File: src/rtl/uart_pkg.sv
// Shared types and constants for the flow-controlled UART core.
package uart_pkg;

    localparam int unsigned OVERSAMPLE = 16;

    localparam int unsigned ST_TX_FULL    = 0;
    localparam int unsigned ST_TX_EMPTY   = 1;
    localparam int unsigned ST_RX_FULL    = 2;
    localparam int unsigned ST_RX_EMPTY   = 3;
    localparam int unsigned ST_RX_OVERRUN = 4;
    localparam int unsigned ST_RX_TIMEOUT = 5;
    localparam int unsigned ST_TX_BUSY    = 6;
    localparam int unsigned ST_CTS_STALL  = 7;

    typedef enum logic [2:0] {
        RX_IDLE,
        RX_START,
        RX_DATA,
        RX_PARITY,
        RX_STOP,
        RX_BRK_WAIT
    } rx_state_t;

    typedef enum logic [2:0] {
        TX_IDLE,
        TX_START,
        TX_DATA,
        TX_PARITY,
        TX_STOP
    } tx_state_t;

endpackage

File: src/rtl/uart_sync_fifo.sv
// Single-clock FIFO with occupancy count; a write on a full FIFO succeeds
// only when a read is accepted in the same cycle.
module uart_sync_fifo
    import uart_pkg::*;
#(
    parameter int unsigned WIDTH = 8,
    parameter int unsigned AW    = 4
) (
    input  logic             clk,
    input  logic             rst,
    input  logic             wr_en,
    input  logic [WIDTH-1:0] wr_data,
    input  logic             rd_en,
    output logic [WIDTH-1:0] rd_data,
    output logic             full,
    output logic             empty,
    output logic [AW:0]      level
);

    localparam int unsigned DEPTH = 2 ** AW;

    logic [WIDTH-1:0] mem_q [DEPTH];
    logic [AW-1:0]    wptr_q;
    logic [AW-1:0]    rptr_q;
    logic [AW:0]      level_q;
    logic             do_wr;
    logic             do_rd;

    assign full    = (level_q == (AW+1)'(DEPTH));
    assign empty   = (level_q == '0);
    assign level   = level_q;
    assign rd_data = mem_q[rptr_q];
    assign do_rd   = rd_en && !empty;
    assign do_wr   = wr_en && (!full || do_rd);

    always_ff @(posedge clk) begin
        if (do_wr) begin
            mem_q[wptr_q] <= wr_data;
        end
    end

    always_ff @(posedge clk or posedge rst) begin
        if (rst) begin
            wptr_q  <= '0;
            rptr_q  <= '0;
            level_q <= '0;
        end else begin
            if (do_wr) begin
                wptr_q <= wptr_q + AW'(1);
            end
            if (do_rd) begin
                rptr_q <= rptr_q + AW'(1);
            end
            case ({do_wr, do_rd})
                2'b10:   level_q <= level_q + (AW+1)'(1);
                2'b01:   level_q <= level_q - (AW+1)'(1);
                default: level_q <= level_q;
            endcase
        end
    end

endmodule

File: src/rtl/uart_core_fc.sv
// UART core with TX/RX FIFOs, optional parity, RTS/CTS flow control,
// RX idle timeout and sticky overrun/timeout status.
module uart_core_fc
    import uart_pkg::*;
#(
    parameter int unsigned DATA_W     = 8,
    parameter int unsigned FIFO_AW    = 4,
    parameter int unsigned PARITY_EN  = 0,
    parameter int unsigned PARITY_ODD = 0,
    parameter int unsigned RTS_THRESH = 2 ** FIFO_AW - 2,
    parameter int unsigned TOUT_BITS  = 32
) (
    input  logic              clk,
    input  logic              reset,
    input  logic              uart_en,
    input  logic [15:0]       uart_baudgen,
    input  logic              uart_write,
    input  logic [DATA_W-1:0] uart_data_write,
    input  logic              uart_read,
    input  logic              uart_clr,
    output logic [DATA_W-1:0] uart_data_read,
    output logic [1:0]        uart_rx_err,
    output logic [7:0]        uart_status,
    output logic [FIFO_AW:0]  uart_tx_level,
    output logic [FIFO_AW:0]  uart_rx_level,
    input  logic              rx,
    input  logic              cts_n,
    output logic              tx,
    output logic              rts_n
);

    localparam logic [3:0]     LAST_TICK  = 4'(OVERSAMPLE - 1);
    localparam logic [3:0]     HALF_TICK  = 4'(OVERSAMPLE / 2 - 1);
    localparam logic [3:0]     LAST_BIT   = 4'(DATA_W - 1);
    localparam int unsigned    TOUT_TICKS = TOUT_BITS * OVERSAMPLE;
    localparam int unsigned    TW         = $clog2(TOUT_TICKS + 1);
    localparam logic [FIFO_AW:0] RTS_LVL  = (FIFO_AW+1)'(RTS_THRESH);
    localparam logic           ODD        = (PARITY_ODD != 0);

    // Baud generator
    logic [15:0] baud_q, baud_d;
    logic        tick;

    always_comb begin
        baud_d = baud_q + 16'd1;
        tick   = 1'b0;
        if (!uart_en) begin
            baud_d = '0;
        end else if (baud_q >= uart_baudgen) begin
            baud_d = '0;
            tick   = 1'b1;
        end
    end

    // Synchronisers
    logic [1:0] rx_sync_q, cts_sync_q;
    logic       rx_s, cts_s;
    assign rx_s  = rx_sync_q[1];
    assign cts_s = cts_sync_q[1];

    // FIFOs
    logic                tx_full, tx_empty, tx_pop;
    logic [DATA_W-1:0]   tx_head;
    logic                rx_full, rx_empty, rx_push;
    logic [DATA_W+1:0]   rx_head, rx_word;

    uart_sync_fifo #(.WIDTH(DATA_W), .AW(FIFO_AW)) u_tx_fifo (
        .clk     (clk),
        .rst     (reset),
        .wr_en   (uart_write),
        .wr_data (uart_data_write),
        .rd_en   (tx_pop),
        .rd_data (tx_head),
        .full    (tx_full),
        .empty   (tx_empty),
        .level   (uart_tx_level)
    );

    uart_sync_fifo #(.WIDTH(DATA_W + 2), .AW(FIFO_AW)) u_rx_fifo (
        .clk     (clk),
        .rst     (reset),
        .wr_en   (rx_push),
        .wr_data (rx_word),
        .rd_en   (uart_read),
        .rd_data (rx_head),
        .full    (rx_full),
        .empty   (rx_empty),
        .level   (uart_rx_level)
    );

    // RX FSM
    rx_state_t         rx_state_q, rx_state_d;
    logic [3:0]        rx_tick_q, rx_tick_d;
    logic [3:0]        rx_bit_q, rx_bit_d;
    logic [DATA_W-1:0] rx_shift_q, rx_shift_d;
    logic              rx_par_q, rx_par_d;
    logic              start_det;
    logic              par_err;

    assign par_err = (PARITY_EN != 0) && ((^rx_shift_q ^ rx_par_q) != ODD);
    assign rx_word = {par_err, !rx_s, rx_shift_q};

    always_comb begin
        rx_state_d = rx_state_q;
        rx_tick_d  = rx_tick_q;
        rx_bit_d   = rx_bit_q;
        rx_shift_d = rx_shift_q;
        rx_par_d   = rx_par_q;
        rx_push    = 1'b0;
        start_det  = 1'b0;
        if (!uart_en) begin
            rx_state_d = RX_IDLE;
        end else begin
            case (rx_state_q)
                RX_IDLE: begin
                    if (!rx_s) begin
                        rx_state_d = RX_START;
                        rx_tick_d  = '0;
                        start_det  = 1'b1;
                    end
                end
                RX_START: begin
                    if (tick) begin
                        rx_tick_d = rx_tick_q + 4'd1;
                        if (rx_tick_q == HALF_TICK) begin
                            rx_tick_d  = '0;
                            rx_bit_d   = '0;
                            rx_state_d = rx_s ? RX_IDLE : RX_DATA;
                        end
                    end
                end
                RX_DATA: begin
                    if (tick) begin
                        rx_tick_d = rx_tick_q + 4'd1;
                        if (rx_tick_q == LAST_TICK) begin
                            rx_shift_d = {rx_s, rx_shift_q[DATA_W-1:1]};
                            rx_bit_d   = rx_bit_q + 4'd1;
                            if (rx_bit_q == LAST_BIT) begin
                                rx_state_d = (PARITY_EN != 0) ? RX_PARITY : RX_STOP;
                            end
                        end
                    end
                end
                RX_PARITY: begin
                    if (tick) begin
                        rx_tick_d = rx_tick_q + 4'd1;
                        if (rx_tick_q == LAST_TICK) begin
                            rx_par_d   = rx_s;
                            rx_state_d = RX_STOP;
                        end
                    end
                end
                RX_STOP: begin
                    if (tick) begin
                        rx_tick_d = rx_tick_q + 4'd1;
                        if (rx_tick_q == LAST_TICK) begin
                            rx_push    = 1'b1;
                            rx_state_d = rx_s ? RX_IDLE : RX_BRK_WAIT;
                        end
                    end
                end
                RX_BRK_WAIT: begin
                    if (rx_s) begin
                        rx_state_d = RX_IDLE;
                    end
                end
                default: rx_state_d = RX_IDLE;
            endcase
        end
    end

    // TX FSM
    tx_state_t         tx_state_q, tx_state_d;
    logic [3:0]        tx_tick_q, tx_tick_d;
    logic [3:0]        tx_bit_q, tx_bit_d;
    logic [DATA_W-1:0] tx_shift_q, tx_shift_d;
    logic              tx_par_q, tx_par_d;
    logic              tx_q, tx_d;

    always_comb begin
        tx_state_d = tx_state_q;
        tx_tick_d  = tx_tick_q;
        tx_bit_d   = tx_bit_q;
        tx_shift_d = tx_shift_q;
        tx_par_d   = tx_par_q;
        tx_pop     = 1'b0;
        if (!uart_en) begin
            tx_state_d = TX_IDLE;
        end else begin
            case (tx_state_q)
                TX_IDLE: begin
                    if (tick && !tx_empty && !cts_s) begin
                        tx_pop     = 1'b1;
                        tx_shift_d = tx_head;
                        tx_par_d   = ^tx_head ^ ODD;
                        tx_tick_d  = '0;
                        tx_bit_d   = '0;
                        tx_state_d = TX_START;
                    end
                end
                TX_START: begin
                    if (tick) begin
                        tx_tick_d = tx_tick_q + 4'd1;
                        if (tx_tick_q == LAST_TICK) begin
                            tx_state_d = TX_DATA;
                        end
                    end
                end
                TX_DATA: begin
                    if (tick) begin
                        tx_tick_d = tx_tick_q + 4'd1;
                        if (tx_tick_q == LAST_TICK) begin
                            tx_shift_d = tx_shift_q >> 1;
                            tx_bit_d   = tx_bit_q + 4'd1;
                            if (tx_bit_q == LAST_BIT) begin
                                tx_state_d = (PARITY_EN != 0) ? TX_PARITY : TX_STOP;
                            end
                        end
                    end
                end
                TX_PARITY: begin
                    if (tick) begin
                        tx_tick_d = tx_tick_q + 4'd1;
                        if (tx_tick_q == LAST_TICK) begin
                            tx_state_d = TX_STOP;
                        end
                    end
                end
                TX_STOP: begin
                    if (tick) begin
                        tx_tick_d = tx_tick_q + 4'd1;
                        if (tx_tick_q == LAST_TICK) begin
                            tx_state_d = TX_IDLE;
                        end
                    end
                end
                default: tx_state_d = TX_IDLE;
            endcase
        end
        // Line level follows the next state so tx changes on the same edge as the FSM.
        case (tx_state_d)
            TX_START:  tx_d = 1'b0;
            TX_DATA:   tx_d = tx_shift_d[0];
            TX_PARITY: tx_d = tx_par_d;
            default:   tx_d = 1'b1;
        endcase
    end

    // Sticky flags and idle timeout
    logic          ovr_q, ovr_d;
    logic          tmo_q, tmo_d;
    logic [TW-1:0] tout_q, tout_d;
    logic          tout_set;
    logic          rts_q;

    always_comb begin
        tout_d   = tout_q;
        tout_set = 1'b0;
        if ((rx_state_q != RX_IDLE) || start_det || uart_read || rx_empty) begin
            tout_d = '0;
        end else if (tick && (tout_q != TW'(TOUT_TICKS))) begin
            tout_d   = tout_q + TW'(1);
            tout_set = (tout_q == TW'(TOUT_TICKS - 1));
        end
        ovr_d = ovr_q;
        if (rx_push && rx_full && !uart_read) begin
            ovr_d = 1'b1;
        end else if (uart_clr) begin
            ovr_d = 1'b0;
        end
        tmo_d = tmo_q;
        if (tout_set) begin
            tmo_d = 1'b1;
        end else if (uart_clr || uart_read) begin
            tmo_d = 1'b0;
        end
    end

    always_ff @(posedge clk or posedge reset) begin
        if (reset) begin
            baud_q     <= '0;
            rx_sync_q  <= '1;
            cts_sync_q <= '1;
            rx_state_q <= RX_IDLE;
            rx_tick_q  <= '0;
            rx_bit_q   <= '0;
            rx_shift_q <= '0;
            rx_par_q   <= 1'b0;
            tx_state_q <= TX_IDLE;
            tx_tick_q  <= '0;
            tx_bit_q   <= '0;
            tx_shift_q <= '0;
            tx_par_q   <= 1'b0;
            tx_q       <= 1'b1;
            ovr_q      <= 1'b0;
            tmo_q      <= 1'b0;
            tout_q     <= '0;
            rts_q      <= 1'b0;
        end else begin
            baud_q     <= baud_d;
            rx_sync_q  <= {rx_sync_q[0], rx};
            cts_sync_q <= {cts_sync_q[0], cts_n};
            rx_state_q <= rx_state_d;
            rx_tick_q  <= rx_tick_d;
            rx_bit_q   <= rx_bit_d;
            rx_shift_q <= rx_shift_d;
            rx_par_q   <= rx_par_d;
            tx_state_q <= tx_state_d;
            tx_tick_q  <= tx_tick_d;
            tx_bit_q   <= tx_bit_d;
            tx_shift_q <= tx_shift_d;
            tx_par_q   <= tx_par_d;
            tx_q       <= tx_d;
            ovr_q      <= ovr_d;
            tmo_q      <= tmo_d;
            tout_q     <= tout_d;
            rts_q      <= (uart_rx_level >= RTS_LVL);
        end
    end

    assign tx             = tx_q;
    assign rts_n          = rts_q;
    assign uart_data_read = rx_empty ? '0 : rx_head[DATA_W-1:0];
    assign uart_rx_err    = rx_empty ? '0 : rx_head[DATA_W+1:DATA_W];

    always_comb begin
        uart_status                = '0;
        uart_status[ST_TX_FULL]    = tx_full;
        uart_status[ST_TX_EMPTY]   = tx_empty;
        uart_status[ST_RX_FULL]    = rx_full;
        uart_status[ST_RX_EMPTY]   = rx_empty;
        uart_status[ST_RX_OVERRUN] = ovr_q;
        uart_status[ST_RX_TIMEOUT] = tmo_q;
        uart_status[ST_TX_BUSY]    = (tx_state_q != TX_IDLE);
        uart_status[ST_CTS_STALL]  = !tx_empty && cts_s && (tx_state_q == TX_IDLE);
    end

endmodule

File: config.mk
export PLATFORM = ihp-sg13g2
export DESIGN_NAME = uart_core_fc
export DESIGN_NICKNAME = d
export VERILOG_FILES = /design/src/rtl/uart_pkg.sv /design/src/rtl/uart_sync_fifo.sv /design/src/rtl/uart_core_fc.sv
export SDC_FILE = /design/constraint.sdc
export NUM_CORES = 1
export LEC_CHECK = 0
export ABC_CLOCK_PERIOD_IN_PS = 2200
export BUFFER_PORTS_ARGS = -buffer_cell sg13g2_buf_2
export CAP_MARGIN = 20
export CORE_MARGIN = 22
export CORE_UTILIZATION = 56
export CTS_CLUSTER_SIZE = 4
export DETAILED_ROUTE_END_ITERATION = 12
export GPL_TIMING_DRIVEN = 1
export PLACE_DENSITY_LB_ADDON = 0.05
export RECOVER_POWER = 25
export SLEW_MARGIN = 20
export SYNTH_ARGS = -nofsm -noshare
export SYNTH_HDL_FRONTEND = slang
export SYNTH_HIERARCHICAL = 1
export SYNTH_SLANG_ARGS = --single-unit
File: constraint.sdc
create_clock -name clk -period 2.2 [get_ports clk]
set_input_delay 0.11 -clock clk [delete_from_list [all_inputs] [get_ports clk]]
set_output_delay 0.11 -clock clk [all_outputs]
set_load 0.01 [all_outputs]
==> summary.txt, run 1 <==
Worst Skew -> 0.00714 ns
register area -> 19000 um2
status -> finished with violations
Clock Pin Slew Worst Setup and Hold Paths -> 0.02 ns
unrepaired setup endpoints after global routing -> true
Slew @ Worst Pin -> 0.364 ns
final slew viol count -> 0
post-synthesis xor/xnor area fraction -> 2.17%
max-fanout violation count -> 1
fillcell total -> 2461
total number of vias -> 12.6k
Finished Core Util -> 72.2%
Highest Signal Layer -> Metal4
DR iter-0 viols -> 526
endpoint of the worst register-to-register path -> u_rx_fifo/mem_q[7][9]$_DFFE_PP_
Clock Sinks -> 387
I/O pin total -> 62
Mapped Cells -> 1557
GP Congestion -> 0.507
synth unique cells -> 42
Num CTS Buffers -> 114
WP data required -> 2.49 ns
relative slew slack -> 85.5%
predominant post-synthesis flop cell -> dfrbpq_1
min-delay worst type -> in2reg
Final Hold Fails -> 0
yosys warns -> 5
final hold slack -> 0.0708 ns
CP endpoint kind -> flip-flop
post-synthesis mux area share -> 23.0%
first-pass GRT wire length -> 94800 um
DR vias/cell -> 5.95
min Tclk post-route -> 2.13 ns
Simple-Gate Fraction of Synth Area -> 9.61%
Routed WL -> 61100 um
Well Taps -> 0
Initial Util -> 56.9%
CTS root buffer -> buf_8
initial antenna violation count -> 0
Die Wd -> 293 um
failing checks -> max-fanout violations
Max Cap Viol -> 0
Std-Cell Rows -> 65
Die Area -> 86100 um2
Metal2 WL -> 32900 um
TritonCTS clock tree -> built
diodes inserted -> 0
Post-route DRC -> 0
Highest Clock Rate -> 0.470 GHz
largest net degree at the start of global routing -> 17
final setup vio count -> 0
Hold Crit Depth -> 3
vias in the first global route -> 13.5k
reg2reg path depth -> 14
Port Buffers -> 61
Seq/Total Area, Yosys -> 54.4%
HP Start -> uart_en
CP arrival -> 2.42 ns
VDD IR-drop max -> 9.57 mV
largest family of logic cells by synthesized area -> multiplexers
area delta synth->final -> 26.8%
htree depth -> 4
Avg Cell Area, Syn -> 22.4 um2
DP HPWL -> 44100 um
Die Ht -> 293 um
core area -> 61200 um2
Setup Crit Path Kind -> reg2reg
Routed WL per cell -> 28.8 um
Syn Std Cell Area -> 34800 um2
DR pass1 iterations -> 4
gr usage total -> 9.34%
#FFs+latches synth -> 387
Worst R2R Start -> baud_q[14]$_DFF_PP0_
reg-to-reg slack, setup -> 0.07 ns
Static Leak -> 1460 nW
Power Dens Cells -> 615 nW/um2
period utilization -> 96.7%
clock latency on the worst-skew pair -> 0.41 ns
Overflow after GRT -> 0
Clock Path Buffers -> 3
routed length on Metal4 -> 778 um
area of the multi-input gates -> 14000 um2
WL Metal3 -> 27400 um
CP Launch Type -> flip-flop
Post-DRT Antenna Nets -> 0
area fraction in compound gates after synthesis -> 5.19%
crit-path max FO -> 5
fin nets -> 2139
share of cells above drive strength 1 -> 14.1%
hold endpoint -> tx_state_q[0]$_DFF_PP0_
## cell families after synthesis
family	after synthesis
AOI/OAI and AO/OA	178
other	3
and+or+nand+nor	373
DFF	387
buffers and inverters	186
muxes	378
xor gates and xnor gates	52
## state kept, by name, summed over array words and instances, names as in the netlist, 5 cells and up
name             count
baud_q              16
rx_shift_q           8
tout_q              10
tx_shift_q           8
u_rx_fifo/level      5
u_rx_fifo/mem_q    160
u_tx_fifo/level      5
u_tx_fifo/mem_q    128
## Yosys cell counts, types with 28 or more instances
cell type | number | area share [%]
buf_2 | 28 | 0.73
a21oi_1 | 29 | 0.75
nor2_1 | 95 | 2.0
o21ai_1 | 92 | 2.4
xnor2_1 | 36 | 1.5
inv_1 | 45 | 0.70
nand2b_1 | 58 | 1.5
mux2_1 | 319 | 17
dfrbpq_1 | 387 | 54
nor2b_1 | 31 | 0.81
nand3_1 | 29 | 0.75
nand2_1 | 60 | 1.2
mux4_1 | 58 | 6.3
buf_1 | 64 | 1.3
## what timing repair did
| action | in CTS | in global routing |
|---|---|---|
| hold buffers | 14 | 0 |
| pin swaps | 1 | 14 |
| gates resized for setup | 5 | 54 |
| setup buffers | 1 | 11 |
| endpoints found under the hold margin | 31 | 0 |
| setup endpoints to repair | 130 | 269 |
## stage by stage
| stage | cells | setup TNS [ns] | cell area [um2] | total power, mW | worst slack (ns) |
|---|---|---|---|---|---|
| CTS | 2110 | 0 | 43900 | 27.2 | 0.00768 |
| detailed placement | 1965 | -2.16 | 37800 | 15.8 | -0.0547 |
| floorplan | 1843 | 0 | 36900 | 14.9 | 0.0951 |
| global placement | 1965 | -0.453 | 37800 | 15.7 | -0.0308 |
| global route | 2121 | -3.95 | 44200 | 28.0 | -0.0774 |
| finish | 2121 | 0 | 44200 | 27.2 | 0.0730 |
## cells in the final DEF (no fill, tap or decap), types with 7 or more instances in the layout
cell type	Yosys	layout
buf_1	64	150
nand2_2	0	9
a221oi_1	14	14
xnor2_1	36	36
nand2b_1	58	55
or2_1	7	7
nand4_1	9	9
a22oi_1	23	23
tiehi	2	288
buf_8	23	33
nand2_1	60	51
dfrbpq_1	387	386
o21ai_1	92	92
mux2_1	319	319
nor2_1	95	87
nor2b_1	31	27
dlygate4sd3_1	0	14
a21o_1	17	17
nor3_1	20	20
nor2_2	2	10
inv_1	45	44
nand3_1	29	29
buf_4	23	19
nand3b_1	17	17
buf_2	28	73
a21oi_1	29	27
and2_1	12	12
mux4_1	58	58
buf_16	2	128
xor2_1	16	16
## critical path, cell delays in order (launching register included)
cell and delay [ns]:
dfrbpq_2 0.18, or2_1 0.10, a221oi_1 0.18, nand3_1 0.14, nand3b_1 0.14, buf_4 0.10
or3_1 0.15, a21oi_2 0.07, and3_2 0.17, buf_4 0.12, nand2_2 0.08, nor2_2 0.07
nor2b_2 0.18, buf_8 0.14, mux2_2 0.17
## where the power goes
group / total (mW) / switching (mW) / internal [mW]
Sequential: 11.8 / 0.511 / 11.3
Combinational: 4.01 / 1.71 / 2.30
Clock: 11.3 / 2.92 / 8.43
## layer usage
layer,GRT usage (%),vias to the layer above
Metal3,15.4,130
Metal2,22.7,5809
Metal4,0,0
Metal5,0,-
Metal1,-,6690
## final cells by class
class / instances / share of cell area [%]
tie: 289 / 4.74
timing repair buffer: 288 / 6.81
clock buffer: 129 / 13.2
inverter: 46 / 0.603
multi-input combinational: 981 / 31.7
clock inverter: 1 / 0.0123
sequential: 387 / 42.9
## worst max path at each step
stage	cells past startpoint	start	endpoint	slack, ns
floorplan	13	baud_q[14]$_DFF_PP0_	u_rx_fifo/mem_q[13][0]$_DFFE_PP_	0.1
global placement	16	uart_baudgen[14]	u_tx_fifo/mem_q[13][5]$_DFFE_PP_	-0.03
detailed placement	14	uart_baudgen[14]	u_rx_fifo/mem_q[9][1]$_DFFE_PP_	-0.05
CTS	14	baud_q[14]$_DFF_PP0_	u_rx_fifo/mem_q[2][2]$_DFFE_PP_	0.008
global route	14	baud_q[14]$_DFF_PP0_	u_rx_fifo/mem_q[7][9]$_DFFE_PP_	-0.08
finish	14	baud_q[14]$_DFF_PP0_	u_rx_fifo/mem_q[7][9]$_DFFE_PP_	0.07
Note: power is estimated with default switching activity, not from simulation.
==> run 2: changes to the inputs <==
--- a/config.mk
+++ b/config.mk
@@ -10,6 +10,7 @@
 export CAP_MARGIN = 20
 export CORE_MARGIN = 22
 export CORE_UTILIZATION = 56
+export CTS_BUF_LIST = sg13g2_buf_16
 export CTS_CLUSTER_SIZE = 4
 export DETAILED_ROUTE_END_ITERATION = 12
 export GPL_TIMING_DRIVEN = 1
==> run 2 against run 1 <==
Against the previous run:
- the run still ends with max-fanout violations unresolved
- critical endpoint is now u_rx_fifo/mem_q[3][3]$_DFFE_PP_
- non-clock buffer count is 3 lower
- first-iteration DRC count is 2.7% higher
- combinational power hardly changed
- fmax is 0.41% higher
- die area stayed put
- highest routed layer is now Metal5
==> summary.txt, run 2 (synthesis gave the netlist of run 1 again) <==
status -> finished with violations
failing checks -> max-fanout violations
Highest Clock Rate -> 0.472 GHz
Static Leak -> 1460 nW
Setup Crit Path Kind -> reg2reg
min-delay worst type -> in2reg
Num CTS Buffers -> 114
Clock Sinks -> 387
DR iter-0 viols -> 540
gr usage total -> 9.35%
Port Buffers -> 61
placed cell area -> 37800 um2
DR vias/cell -> 5.96
CP endpoint kind -> flip-flop
clock latency on the worst-skew pair -> 0.33 ns
relative slew slack -> 85.2%
final hold slack -> 0.0379 ns
Std-Cell Rows -> 65
htree depth -> 4
Reg with most FFs -> u_rx_fifo/mem_q
Worst Skew -> 0.0102 ns
max incr delay on CP -> 0.18 ns
register area -> 19000 um2
TritonCTS clock tree -> built
Post-DRT Antenna Nets -> 0
VDD IR-drop max -> 9.57 mV
Initial Util -> 56.9%
CP arrival -> 2.32 ns
Post-route DRC -> 0
diodes inserted -> 0
total chip power -> 27.2 mW
Well Taps -> 0
Overflow after GRT -> 0
final setup vio count -> 0
fin nets -> 2136
most frequent cells in the layout -> dfrbpq_1, mux2_1, tiehi
Worst path most repeated cell -> nor2b_2
period utilization -> 96.3%
fin area -> 44200 um2
commonest non-fill, non-tap cell in the layout -> dfrbpq_1
vias in the first global route -> 13.5k
Routed WL -> 61000 um
I/O pin total -> 62
core area -> 61200 um2
Clock Path Buffers -> 3
GP Congestion -> 0.507
Power Dens Cells -> 616 nW/um2
Final Hold Fails -> 0
biggest regs -> u_rx_fifo/mem_q (160), u_tx_fifo/mem_q (128), baud_q (16)
Die Area -> 86100 um2
Routed WL per cell -> 28.8 um
Die Wd -> 293 um
Slowest cell on crit path -> dfrbpq_2
Finished Core Util -> 72.2%
CP Launch Type -> flip-flop
final slew viol count -> 0
WP data required -> 2.41 ns
largest net degree at the start of global routing -> 17
reg2reg path depth -> 13
CTS root buffer -> buf_16
DR pass1 iterations -> 4
unrepaired setup endpoints after global routing -> true
max-fanout violation count -> 1
Clock Pin Slew Worst Setup and Hold Paths -> 0.02 ns
area of the multi-input gates -> 14000 um2
share of cells above drive strength 1 -> 13.9%
total number of vias -> 12.6k
fillcell total -> 2466
crit-path max FO -> 5
Max Cap Viol -> 0
area delta synth->final -> 26.8%
Slew @ Worst Pin -> 0.370 ns
Hold Crit Depth -> 3
max reg flops -> 160
DP HPWL -> 44100 um
first-pass GRT wire length -> 94800 um
min Tclk post-route -> 2.12 ns
Die Ht -> 293 um
initial antenna violation count -> 0
crit-path cells -> or2_1, a221oi_1, nand3_1, nand3b_1, buf_4, or3_1, a21oi_2, and3_2, nor2b_2, nor2b_2, nor2b_2, buf_8, mux2_1
==> run 2: what timing repair did <==
item                                   in CTS  in global routing
gates resized for setup                     5                 50
setup buffers                               1                 10
gates cloned                                0                  0
hold buffers                               12                  0
setup endpoints to repair                 108                268
pin swaps                                   1                 15
endpoints found under the hold margin      27                  0
==> run 2: path summary, 6_finish.rpt <==
check | start | end | slack [ns]
min in group asynchronous | reset | u_tx_fifo/rptr_q[1]$_DFFE_PP0P_ | 0.10
hold reg to reg | cts_sync_q[0]$_DFF_PP1_ | cts_sync_q[1]$_DFF_PP1_ | 0.19
setup / recovery | baud_q[14]$_DFF_PP0_ | u_rx_fifo/mem_q[3][3]$_DFFE_PP_ | 0.08
hold / removal | uart_read | tmo_q$_DFFE_PP0P_ | 0.04
max in group asynchronous | reset | tx_tick_q[2]$_DFFE_PP0P_ | 1.40
setup reg to reg | baud_q[14]$_DFF_PP0_ | u_rx_fifo/mem_q[3][3]$_DFFE_PP_ | 0.08
==> run 2: layout make-up <==
type                            instances  share of cell area, %
Sequential cell                       387                   42.9
Multi-Input combinational cell        981                   31.8
Clock buffer                          129                   13.2
Timing Repair Buffer                  285                   6.71
Tie cell                              289                   4.75
Inverter                               46                  0.604
Clock inverter                          1                 0.0123
==> run 2: power by group <==
group          total, mW  internal, mW  switching (mW)
Sequential          11.8          11.3           0.509
Clock               11.4          8.46            2.92
Combinational       4.00          2.29            1.71
Total               27.2          22.1            5.14
==> run 2: worst max-delay path, delay by kind of cell, from the launching register on <==
| family | cells | cell delay, ns |
|---|---|---|
| compound gates | 2 | 0.26 |
| buf+inv | 2 | 0.23 |
| flops | 1 | 0.18 |
| mux | 1 | 0.16 |
| simple gates | 8 | 1.16 |
==> run 2: per-layer routing <==
| metal | vias up | global-route usage [%] | routed length, um |
|---|---|---|---|
| Metal5 | - | 0 | 4 |
| Metal1 | 6687 | - | - |
| Metal4 | 2 | 0 | 860 |
| Metal3 | 141 | 15.4 | 27500 |
| Metal2 | 5796 | 22.7 | 32700 |
==> run 2: per-stage QoR <==
step / worst slack, ns / instances / TNS (ns)
after floorplan: 0.0951 / 1843 / 0
after global placement: -0.0308 / 1965 / -0.453
after detailed placement: -0.0547 / 1965 / -2.16
after CTS: 0.00589 / 2108 / 0
after global routing: -0.0686 / 2118 / -3.35
final: 0.0817 / 2118 / 0
==> run 3: changes to the inputs <==
--- a/config.mk
+++ b/config.mk
@@ -5,14 +5,15 @@
 export SDC_FILE = /design/constraint.sdc
 export NUM_CORES = 1
 export LEC_CHECK = 0
-export ABC_CLOCK_PERIOD_IN_PS = 2200
+export ABC_CLOCK_PERIOD_IN_PS = 2000
 export BUFFER_PORTS_ARGS = -buffer_cell sg13g2_buf_2
 export CAP_MARGIN = 20
 export CORE_MARGIN = 22
-export CORE_UTILIZATION = 56
+export CORE_UTILIZATION = 62
 export CTS_BUF_LIST = sg13g2_buf_16
 export CTS_CLUSTER_SIZE = 4
 export DETAILED_ROUTE_END_ITERATION = 12
+export GPL_ROUTABILITY_DRIVEN = 0
 export GPL_TIMING_DRIVEN = 1
 export PLACE_DENSITY_LB_ADDON = 0.05
 export RECOVER_POWER = 25
==> constraint.sdc (replaced) <==
create_clock -name clk -period 2 [get_ports clk]
set_input_delay 0.1 -clock clk [delete_from_list [all_inputs] [get_ports clk]]
set_output_delay 0.1 -clock clk [all_outputs]
set_load 0.01 [all_outputs]
==> run 3 against run 2 <==
Against the previous run:
- hold slack better by 0.10 ns
- critical path type unchanged
- the flow finishes with violations (max-fanout violations, negative setup slack)
- fmax rose by 1.3%
- non-clock buffer count is 66 higher
- flip-flop and latch count did not move
- clock skew decreased by 0.00094 ns
- utilization rose by 9.2 points
- combinational power is 14% higher
- cell area rose by 2.1%
- clock power grew 9.6%
- critical endpoint is now u_rx_fifo/mem_q[3][1]$_DFFE_PP_
- die area shrank 8.3%
- via count grew 2.6%
- final cell count is 3.1% higher
==> summary.txt, run 3 (synthesis gave the netlist of run 1 again) <==
max-fanout violation count -> 1
commonest non-fill, non-tap cell in the layout -> dfrbpq_1
DR pass1 iterations -> 4
core area -> 55500 um2
Std-Cell Rows -> 62
Max Cap Viol -> 0
Metal2 WL -> 34600 um
Port Buffers -> 61
min Tclk post-route -> 2.09 ns
Clock Sinks -> 387
Routed WL -> 63400 um
initial antenna violation count -> 0
biggest regs -> u_rx_fifo/mem_q (160), u_tx_fifo/mem_q (128), baud_q (16)
relative slew slack -> 84.9%
diodes inserted -> 0
WL Metal3 -> 27800 um
Well Taps -> 0
Post-DRT Antenna Nets -> 0
Overflow after GRT -> 0
Worst path most repeated cell -> nor2b_2
share of cells above drive strength 1 -> 16.3%
routed length on Metal4 -> 964 um
crit-path cells -> or2_1, a221oi_1, nand3_1, nand3b_1, buf_4, or3_1, a21oi_2, and3_2, nor2b_2, nor2b_2, nor2b_2, buf_8, mux2_1
gr usage total -> 10.1%
area delta synth->final -> 29.5%
Die Area -> 79000 um2
Setup TNS Final -> -9.21 ns
vias in the first global route -> 13.8k
CP Launch Type -> flip-flop
max reg flops -> 160
first-pass GRT wire length -> 96700 um
TritonCTS clock tree -> built
Slowest cell on crit path -> dfrbpq_2
final setup vio count -> 230
I/O pin total -> 62
WP data required -> 2.20 ns
setup ws final -> -0.0905 ns
largest net degree at the start of global routing -> 17
total number of vias -> 13.0k
Die Ht -> 281 um
Power Dens Cells -> 668 nW/um2
VDD IR-drop max -> 10.2 mV
final slew viol count -> 0
unrepaired setup endpoints after global routing -> true
fin nets -> 2202
failing checks -> max-fanout violations, negative setup slack
Routed WL per cell -> 29.0 um
CTS root buffer -> buf_16
Initial Util -> 62.8%
CP endpoint kind -> flip-flop
fillcell total -> 1825
DR iter-0 viols -> 637
Reg with most FFs -> u_rx_fifo/mem_q
Slew @ Worst Pin -> 0.378 ns
Num CTS Buffers -> 114
Setup Crit Path Kind -> reg2reg
crit-path max FO -> 8
most frequent cells in the layout -> dfrbpq_1, mux2_1, tiehi
clock latency on the worst-skew pair -> 0.32 ns
Clock Path Buffers -> 3
period utilization -> 105%
htree depth -> 4
max incr delay on CP -> 0.18 ns
status -> finished with violations
Post-route DRC -> 0
Highest Clock Rate -> 0.478 GHz
Worst Skew -> 0.00929 ns
CP arrival -> 2.29 ns
Static Leak -> 1090 nW
min-delay worst type -> in2reg
Clock Pin Slew Worst Setup and Hold Paths -> 0.02 ns
DP HPWL -> 44400 um
Final Hold Fails -> 0
total chip power -> 30.1 mW
Die Wd -> 281 um
DR vias/cell -> 5.93
run 3: changes by cell type in the layout (fill, tap and decap cells not counted), moves of 5 or more:
| cell | previous run | this run |
|---|---|---|
| buf_2 | 71 | 95 |
| buf_1 | 154 | 177 |
| buf_8 | 34 | 48 |
| dfrbpq_1 | 386 | 381 |
| dfrbpq_2 | 1 | 6 |
| nor2b_1 | 29 | 24 |
| nor2b_2 | 4 | 9 |
run 3: metal layers:
metal | GRT usage (%) | vias up | part of all wire, %
Metal5 | 0 | - | 0
Metal4 | 0.0431 | 0 | 1.5
Metal3 | 16.4 | 193 | 44
Metal2 | 25.0 | 5957 | 55
Metal1 | - | 6805 | -
run 3: through the flow:
stage / utilization (%) / area (um2) / hold WS (ns) / setup WS (ns) / std cells
2_1_floorplan: - / 37000 / 0.151 / -0.0353 / 1843
3_3_place_gp: 68.9 / 38200 / 0.185 / -0.122 / 1993
3_5_place_dp: 68.9 / 38200 / 0.185 / -0.144 / 1993
4_1_cts: 80.5 / 44600 / 0.0881 / -0.0988 / 2157
5_1_grt: 81.3 / 45100 / 0.104 / -0.308 / 2184
6_report: 81.3 / 45100 / 0.140 / -0.0905 / 2184
run 3: cell type report:
| cell class | instances | area [um2] | area share, % |
|---|---|---|---|
| clock buffers | 129 | 5850 | 13.0 |
| tie cells | 289 | 2100 | 4.65 |
| multi-input cells | 981 | 14100 | 31.3 |
| flip-flops and latches | 387 | 19000 | 42.0 |
| clock inverters | 1 | 5.44 | 0.0121 |
| repair buffers | 351 | 3810 | 8.45 |
| inverters | 46 | 265 | 0.587 |
run 3: path summary, 6_finish.rpt:
check,startpoint,end,slack [ns],depth (start not counted)
min in group asynchronous,reset,u_tx_fifo/level[3]$_DFFE_PP0P_,0.25,2
worst max register to register,baud_q[14]$_DFF_PP0_,u_rx_fifo/mem_q[3][1]$_DFFE_PP_,-0.09,13
worst min-delay path,uart_en,tx_state_q[0]$_DFF_PP0_,0.14,3
worst max-delay path,baud_q[14]$_DFF_PP0_,u_rx_fifo/mem_q[3][1]$_DFFE_PP_,-0.09,13
max in group asynchronous,reset,rx_tick_q[3]$_DFFE_PP0P_,1.32,4
worst min register to register,cts_sync_q[0]$_DFF_PP1_,cts_sync_q[1]$_DFF_PP1_,0.19,0
run 3: timing repair:
item | CTS | global route
setup buffers | 22 | 29
pin swaps | 15 | 18
setup endpoints to repair | 289 | 329
resized for setup | 45 | 51
endpoints found under the hold margin | 23 | 0
hold buffers | 12 | 0
run 3: worst max-delay path: cells and delay by family, from the launching register on:
family / cells / cell delay [ns]
AND/OR/NAND/NOR: 8 / 1.16
AO/OA/AOI/OAI: 2 / 0.22
multiplexers: 1 / 0.16
buffers and inverters: 2 / 0.23
flip-flops: 1 / 0.18
run 3: power breakdown:
part           total [mW]  switching [mW]  internal, mW
Sequential           13.1           0.616          12.4
Combinational        4.55            1.93          2.62
Clock                12.5            3.23          9.31
Total                30.1            5.77          24.4
